`src/rtl/pipe_hazard_tracker.sv`:
```
// Register-hazard tracker: shift register of in-flight destination writes feeding
// operand forwarding, the ID-stage load-use stall and a saturating stall counter.
module pipe_hazard_tracker #(
    parameter int XLEN   = 32,
    parameter int RA_W   = 5,
    parameter int STAGES = 3,
    localparam int SW    = $clog2(STAGES)
) (
    input  logic                     clk,
    input  logic                     rst_n,
    input  logic                     freeze,
    input  logic [STAGES-1:0]        flush,
    input  logic                     id_valid,
    input  logic [RA_W-1:0]          id_rs_addr,
    input  logic [RA_W-1:0]          id_rt_addr,
    input  logic                     id_rs_used,
    input  logic                     id_rt_used,
    input  logic                     id_wr_en,
    input  logic [RA_W-1:0]          id_wr_addr,
    input  logic [SW-1:0]            id_ready_stage,
    input  logic [XLEN*STAGES-1:0]   stage_data,
    output logic                     stall,
    output logic                     rs_fwd_hit,
    output logic                     rt_fwd_hit,
    output logic [XLEN-1:0]          rs_fwd_data,
    output logic [XLEN-1:0]          rt_fwd_data,
    output logic [31:0]              stall_cnt
);

    logic [STAGES-1:0]           ent_valid;
    logic [STAGES-1:0]           ent_wr_en;
    logic [STAGES-1:0][RA_W-1:0] ent_addr;
    logic [STAGES-1:0][SW-1:0]   ent_rdy;

    // Source 0 is rs, source 1 is rt.
    logic [1:0][RA_W-1:0] src_addr;
    logic [1:0]           src_used;
    logic [1:0]           src_found;
    logic [1:0][SW-1:0]   src_idx;
    logic [1:0]           src_hit;
    logic [1:0]           src_wait;
    logic [1:0][XLEN-1:0] src_data;

    assign src_addr = {id_rt_addr, id_rs_addr};
    assign src_used = {id_rt_used, id_rs_used};

    // Scan oldest to youngest so the youngest match is the one left standing;
    // an unready youngest match blocks any older, ready entry.
    always_comb begin
        src_found = '0;
        src_idx   = '0;
        src_hit   = '0;
        src_wait  = '0;
        src_data  = '0;
        for (int s = 0; s < 2; s++) begin
            for (int k = STAGES - 1; k >= 0; k--) begin
                if (id_valid && src_used[s] && (src_addr[s] != '0) &&
                    ent_valid[k] && ent_wr_en[k] && (ent_addr[k] == src_addr[s])) begin
                    src_found[s] = 1'b1;
                    src_idx[s]   = SW'(k);
                end
            end
            if (src_found[s]) begin
                if (src_idx[s] >= ent_rdy[src_idx[s]]) begin
                    src_hit[s]  = 1'b1;
                    src_data[s] = stage_data[int'(src_idx[s]) * XLEN +: XLEN];
                end else begin
                    src_wait[s] = 1'b1;
                end
            end
        end
    end

    assign stall       = |src_wait;
    assign rs_fwd_hit  = src_hit[0];
    assign rt_fwd_hit  = src_hit[1];
    assign rs_fwd_data = src_data[0];
    assign rt_fwd_data = src_data[1];

    // A stalled ID instruction enters as a bubble; flush[0] does the same, so both together are harmless.
    always_ff @(posedge clk) begin
        if (!rst_n) begin
            ent_valid <= '0;
            ent_wr_en <= '0;
            ent_addr  <= '0;
            ent_rdy   <= '0;
            stall_cnt <= '0;
        end else if (!freeze) begin
            for (int k = 1; k < STAGES; k++) begin
                ent_valid[k] <= ent_valid[k-1] & ~flush[k];
                ent_wr_en[k] <= ent_wr_en[k-1];
                ent_addr[k]  <= ent_addr[k-1];
                ent_rdy[k]   <= ent_rdy[k-1];
            end
            ent_valid[0] <= id_valid & ~flush[0] & ~stall;
            ent_wr_en[0] <= id_wr_en;
            ent_addr[0]  <= id_wr_addr;
            ent_rdy[0]   <= id_ready_stage;
            if (stall && (stall_cnt != 32'hFFFF_FFFF)) begin
                stall_cnt <= stall_cnt + 32'd1;
            end
        end
    end

endmodule

```
`config.mk`:
```
export PLATFORM = ihp-sg13g2
export DESIGN_NAME = pipe_hazard_tracker
export DESIGN_NICKNAME = d
export VERILOG_FILES = /design/src/rtl/pipe_hazard_tracker.sv
export SDC_FILE = /design/constraint.sdc
export NUM_CORES = 1
export LEC_CHECK = 0
export BUFFER_PORTS_ARGS = -buffer_cell sg13g2_buf_2
export CAP_MARGIN = 20
export CORE_MARGIN = 20
export CORE_UTILIZATION = 52
export DETAILED_ROUTE_END_ITERATION = 8
export PLACE_DENSITY_LB_ADDON = 0.2
export SLEW_MARGIN = 20
export SYNTH_ARGS = -nofsm -noshare
export SYNTH_HDL_FRONTEND = slang
export SYNTH_SLANG_ARGS = --single-unit
```
`constraint.sdc`:
```
create_clock -name clk -period 2.35 [get_ports clk]
set_input_delay 0.47 -clock clk [delete_from_list [all_inputs] [get_ports clk]]
set_output_delay 0.47 -clock clk [all_outputs]
set_load 0.005 [all_outputs]
```
==> impl_metrics.tcl, run 1 <==
set metrics [dict create \
    fin_nets 1226 \
    portBuffers 221 \
    nWellTaps 0 \
    drc 0 \
    layout_min_cycle_time_ns 2.30 \
    synth_comb_area_leader "simple AND/OR/NAND/NOR gates" \
    required_ns 1.88 \
    synthMuxAreaShare 0.0880 \
    h-tree-depth 4 \
    start_kind "input port" \
    cts_tree "built" \
    die_area_um2 30700 \
    max_slew_margin 0.872 \
    path_clk_slew_ns 0.03 \
    vdd_drop_max_mv 4.70 \
    die_x_um 175 \
    antennaDiodeCount 0 \
    use_metal4 0.00133 \
    utilization 0.757 \
    total_power_w 0.00243 \
    hold_viol_final 0 \
    drv_fanout 1 \
    yosys_register_bits 59 \
    ys.flop_type "dfrbpq_1" \
    cts-root-buf "buf_4" \
    fin_setup_tns_ns 0 \
    dr_wl_metal4_um 680 \
    yosys.cell_count.top_type "nor2_1" \
    skew_ns 0.00658 \
    cellPowerDensity_nw_per_um2 180 \
    finalMaxSlewViolations 0 \
    rows 35 \
    leakagePower_nw 355 \
    cpMostUsedCell "buf_2" \
    avgSynthCellArea_um2 12.8 \
    synth_compound_area_frac 0.125 \
    antenna_left 0 \
    worstPathArrival_ns 1.83 \
    synth.distinct_cells 32 \
    io_pins 222 \
    worstMarginPinSlew_ns 0.321 \
    synthCells 740 \
    synth_area_leaders "dfrbpq_1, mux2_1, o21ai_1, nor2_1, nand2_1" \
    clkLatencyLatePin_ns 0.33 \
    dr_total_vias 6124 \
    drt-initial-drc-count 257 \
    rsz0062_at_grt "true" \
    setup_viol_count_final 0 \
    status "complete, but fails checks" \
    grt_overflow 0 \
    path_max_fanout 8 \
    avgViaCountPerCell 5.54 \
    grtUsagemetal2 0.263 \
    first_pass_iters 4 \
    clock_path_buffers 2 \
    yosysTopAreaCell "dfrbpq_1" \
    metal3_length_um 12000 \
    cts_buffers 17 \
    gp_congestion 0.607 \
    grt_max_degree 17 \
    busiest_layer "Metal2" \
    area_growth_pct 42.4 \
    route.layer.metal2.wl_um 13500 \
    wl_per_cell_um 23.7 \
    path_cells "buf_2 > nor4_2 > a21o_2 > or3_1 > nand2b_1 > buf_4 > buf_1 > mux2_1 > nor2b_1 > nor3_1 > buf_2" \
    yosys.area_share.simple 0.364 \
    slowest_stage "nor4_2" \
    grt_use_total 0.108 \
    antenna_found_initial 0 \
    first_global_vias 5947 \
    hp-class "reg -> reg" \
    placed_cells 1060 \
    violations "fanout limit" \
    cts_hold_buf 0 \
    cts_sinks 59 \
    critPathMaxStageDelay_ns 0.22 \
    core_area_um2 17800 \
    cp-end-kind "primary output" \
    synth_seq_area_share 0.305 \
    routed_wl_um 26200 \
    path_class "in -> out" \
    grt_pass1_wl_um 38600 \
    min_period_over_period 0.980 \
    start_util 0.532 \
    clock.fmax_ghz 0.434 \
    dpl.hpwl_um 21200 \
    yosys_warnings 1 \
    layout.cells.non_filler 1106 \
    drive_above_1_share 0.327 \
    synth_top_area_frac 0.305 \
    grt_use_metal3 0.179 \
    max-cap-violations 0 \
    synthTopCellsByCount "nor2_1, o21ai_1, nand2_1" \
    die_h_um 175 \
    synthesis.area_um2 9490 \
    synth_xor_area_frac 0.0520 \
]
[layout by cell type (no fill, tap or decap), types with 2 or more instances in the layout]
master    count
nor3_1       19
nor2_1       98
o21ai_1      82
nor2b_1      33
a21oi_1      41
dfrbpq_1     46
and2_1       12
nor3_2       30
dfrbpq_2     13
nor4_1       12
nand3_1      39
nor2_2        2
xor2_1       11
or3_1        10
or3_2         5
buf_4        12
nand2b_1     30
mux2_1       45
nor2b_2       2
a221oi_1      2
buf_8        38
or4_1         2
nand2_2       4
inv_1        26
nor4_2        6
or2_1         4
nand2_1      68
xnor2_1      23
a22oi_1       2
tiehi        59
nand4_1      13
buf_2       245
buf_1        66
[kinds of logic (layout without fill, tap and decap cells)]
logic type / after synthesis / in the layout
DFF: 59 / 59
muxes: 46 / 46
buffers and inverters: 80 / 388
and+or+nand+nor: 391 / 391
other: 1 / 59
AOI/OAI and AO/OA: 129 / 129
xor gates and xnor gates: 34 / 34
[critical path: cells and delay by family]
family | cells | cell delay, ns
AOI/OAI and AO/OA | 1 | 0.19
buffers and inverters | 4 | 0.45
muxes | 1 | 0.16
and+or+nand+nor | 5 | 0.57
[worst paths after layout]
| path | start | endpoint | slack [ns] | cells past startpoint |
|---|---|---|---|---|
| setup / recovery | id_rt_addr[0] | rt_fwd_data[16] | 0.05 | 11 |
| hold / removal | ent_rdy[2] | ent_rdy[2] | 0.30 | 2 |
| setup reg to reg | ent_addr[6] | stall_cnt[16] | 0.30 | 13 |
| hold reg to reg | ent_rdy[2] | ent_rdy[2] | 0.30 | 2 |
[what timing repair did]
action                                  4_1_cts  5_1_grt
endpoints found under the setup margin       23       65
setup buffers                                 1       24
pin swaps                                     2       35
gates resized for setup                       2      103
gates cloned                                  0        0
[registers in the layout, indices dropped and copies added (netlist names)]
signal	flops
stall_cnt	32
ent_addr	15
ent_rdy	6
ent_valid	3
ent_wr_en	3
[where the power goes]
group          internal [W]  switching [W]
Combinational      0.000114       0.000121
Clock              0.000518       0.000293
Sequential          0.00138     0.00000964
Total               0.00201       0.000423
[routing by layer]
layer	part of all wire	vias to the layer above
Metal2	0.52	2741
Metal1	-	3240
Metal3	0.46	143
Metal5	0	-
Metal4	0.026	0
[layout make-up]
cell class	count	area (um^2)
multi-input cells	600	6210
flip-flops and latches	59	2910
repair buffers	345	3430
inverters	21	114
fillers	898	4330
clock inverters	5	27.2
clock buffers	17	392
tie cells	59	428
[through the flow]
| stage | setup WS, ns | hold slack [ns] | instance area, um^2 |
|---|---|---|---|
| after floorplan | 0.272 | 0.279 | 9910 |
| after global placement | 0.0204 | 0.289 | 12400 |
| after detailed placement | 0.0111 | 0.295 | 12400 |
| after CTS | 0.00736 | 0.305 | 12800 |
| after global routing | -0.0226 | 0.290 | 13500 |
| final | 0.0459 | 0.300 | 13500 |
No activity file was read; power rests on OpenSTA's default activity.
==> inputs of run 2 (changes only) <==
Settings changed: CORE_ASPECT_RATIO from default to 0.6, CTS_BUF_LIST from default to sg13g2_buf_16.
==> run 2 against run 1 <==
Net effect:
- the flow still finishes with violations (fanout limit)
- power grew 25%
- maximum frequency shrank 0.37%
- setup slack lost 0.0086 ns
- routed wire length grew 9.7%
- via count grew 2.1%
- clock power grew 75%
- cell count shrank 0.90%
- worst hold slack is essentially flat
- critical path depth is the same
- die area grew 1.2%
- sequential power is essentially flat
- clock skew shrank 0.0012 ns
- highest routed layer is now Metal5
==> impl_metrics.tcl, run 2 (synthesis gave the netlist of run 1 again) <==
set metrics [dict create \
    leakagePower_nw 312 \
    die_area_um2 31000 \
    violations "fanout limit" \
    drv_fanout 1 \
    max_slew_margin 0.848 \
    drive_above_1_share 0.293 \
    antennaDiodeCount 0 \
    rows 26 \
    grt_use_total 0.116 \
    path_class "in -> out" \
    cts_buffers 17 \
    first_pass_iters 4 \
    min_period_over_period 0.984 \
    cts_tree "built" \
    clock.fmax_ghz 0.432 \
    nWellTaps 0 \
    fin_setup_tns_ns 0 \
    grt_pass1_wl_um 41500 \
    regMostFlops "stall_cnt" \
    status "complete, but fails checks" \
    h-tree-depth 4 \
    cts_hold_buf 0 \
    max-cap-violations 0 \
    antenna_left 0 \
    skew_ns 0.00534 \
    wl_per_cell_um 26.3 \
    reg.largest.list "stall_cnt (32), ent_addr (15), ent_rdy (6)" \
    fin_nets 1216 \
    layout_common_cells "buf_2, nor2_1, o21ai_1, nand2_1, buf_1" \
    core_area_um2 17100 \
    cts_sinks 59 \
    drc 0 \
    path_max_fanout 6 \
    dr_total_vias 6255 \
    vdd_drop_max_mv 3.59 \
    dpl.hpwl_um 23700 \
    required_ns 1.88 \
    die_h_um 145 \
    area_growth_pct 43.4 \
    die_x_um 214 \
    avgViaCountPerCell 5.71 \
    cp-end-kind "primary output" \
    clock_path_buffers 2 \
    portBuffers 221 \
    antenna_found_initial 0 \
    rsz0062_at_grt "true" \
    gp_congestion 0.529 \
    worstPathArrival_ns 1.84 \
    grt_max_degree 17 \
    hold_ws_ns 0.300 \
    grt_overflow 0 \
    layout_commonest_cell "buf_2" \
    cts-root-buf "buf_16" \
    drt-initial-drc-count 428 \
    cellPowerDensity_nw_per_um2 224 \
    path_clk_slew_ns 0.02 \
    clkLatencyLatePin_ns 0.21 \
    routed_wl_um 28800 \
    worstMarginPinSlew_ns 0.382 \
    finalMaxSlewViolations 0 \
    setup_viol_count_final 0 \
    layout_min_cycle_time_ns 2.31 \
    start_kind "input port" \
    largest_reg_flops 32 \
    start_util 0.556 \
    first_global_vias 6063 \
    total_power_w 0.00305 \
    hold_viol_final 0 \
    io_pins 222 \
    hp-class "reg -> reg" \
]
==> run 2: power breakdown <==
part / switching (W) / internal, W
Sequential: 0.0000114 / 0.00138
Combinational: 0.000122 / 0.000116
Clock: 0.000372 / 0.00105
Total: 0.000505 / 0.00254
==> run 2: repair_timing <==
| action | 4_1_cts | 5_1_grt |
|---|---|---|
| setup buffers | 0 | 10 |
| gates resized for setup | 2 | 56 |
| pin swaps | 0 | 19 |
| endpoints found under the setup margin | 3 | 66 |
| cloned | 0 | 0 |
==> run 2: area by class of cell <==
class | instances | area, um^2
inverters | 21 | 114
repair buffers | 335 | 3280
multi-input cells | 600 | 6090
tie cells | 59 | 428
clock buffers | 17 | 771
flip-flops and latches | 59 | 2890
clock inverters | 5 | 27.2
fillers | 786 | 3470
==> run 2: worst paths after layout <==
kind | to | cells after the start | slack [ns] | start
max | rt_fwd_data[2] | 11 | 0.04 | id_rt_addr[4]
min | ent_wr_en[2] | 2 | 0.30 | ent_wr_en[2]
max reg2reg | stall_cnt[19] | 10 | 0.23 | stall_cnt[7]
min reg2reg | ent_wr_en[2] | 2 | 0.30 | ent_wr_en[2]
==> run 2: layer usage <==
layer | part of all wire | wire, um | GRT usage
Metal2 | 0.49 | 14100 | 0.267
Metal4 | 0.034 | 986 | 0
Metal3 | 0.47 | 13600 | 0.201
Metal5 | 0.0031 | 88 | 0
==> run 2: worst max-delay path: stages <==
cell      delay [ns]
buf_2           0.09
xor2_1          0.12
nor4_2          0.17
nand3_1         0.20
nand2b_2        0.18
buf_4           0.10
buf_2           0.10
mux2_1          0.14
nor2b_1         0.04
nor3_1          0.11
buf_2           0.11
==> run 2: stage by stage <==
step / area (um^2) / worst slack [ns] / instances / utilization
floorplan: 9910 / 0.272 / 798 / -
global placement: 12400 / 0.0383 / 1064 / 0.726
detailed placement: 12400 / -0.0183 / 1064 / 0.726
CTS: 13200 / 0.00160 / 1086 / 0.773
global route: 13600 / -0.0241 / 1096 / 0.797
finish: 13600 / 0.0373 / 1096 / 0.797
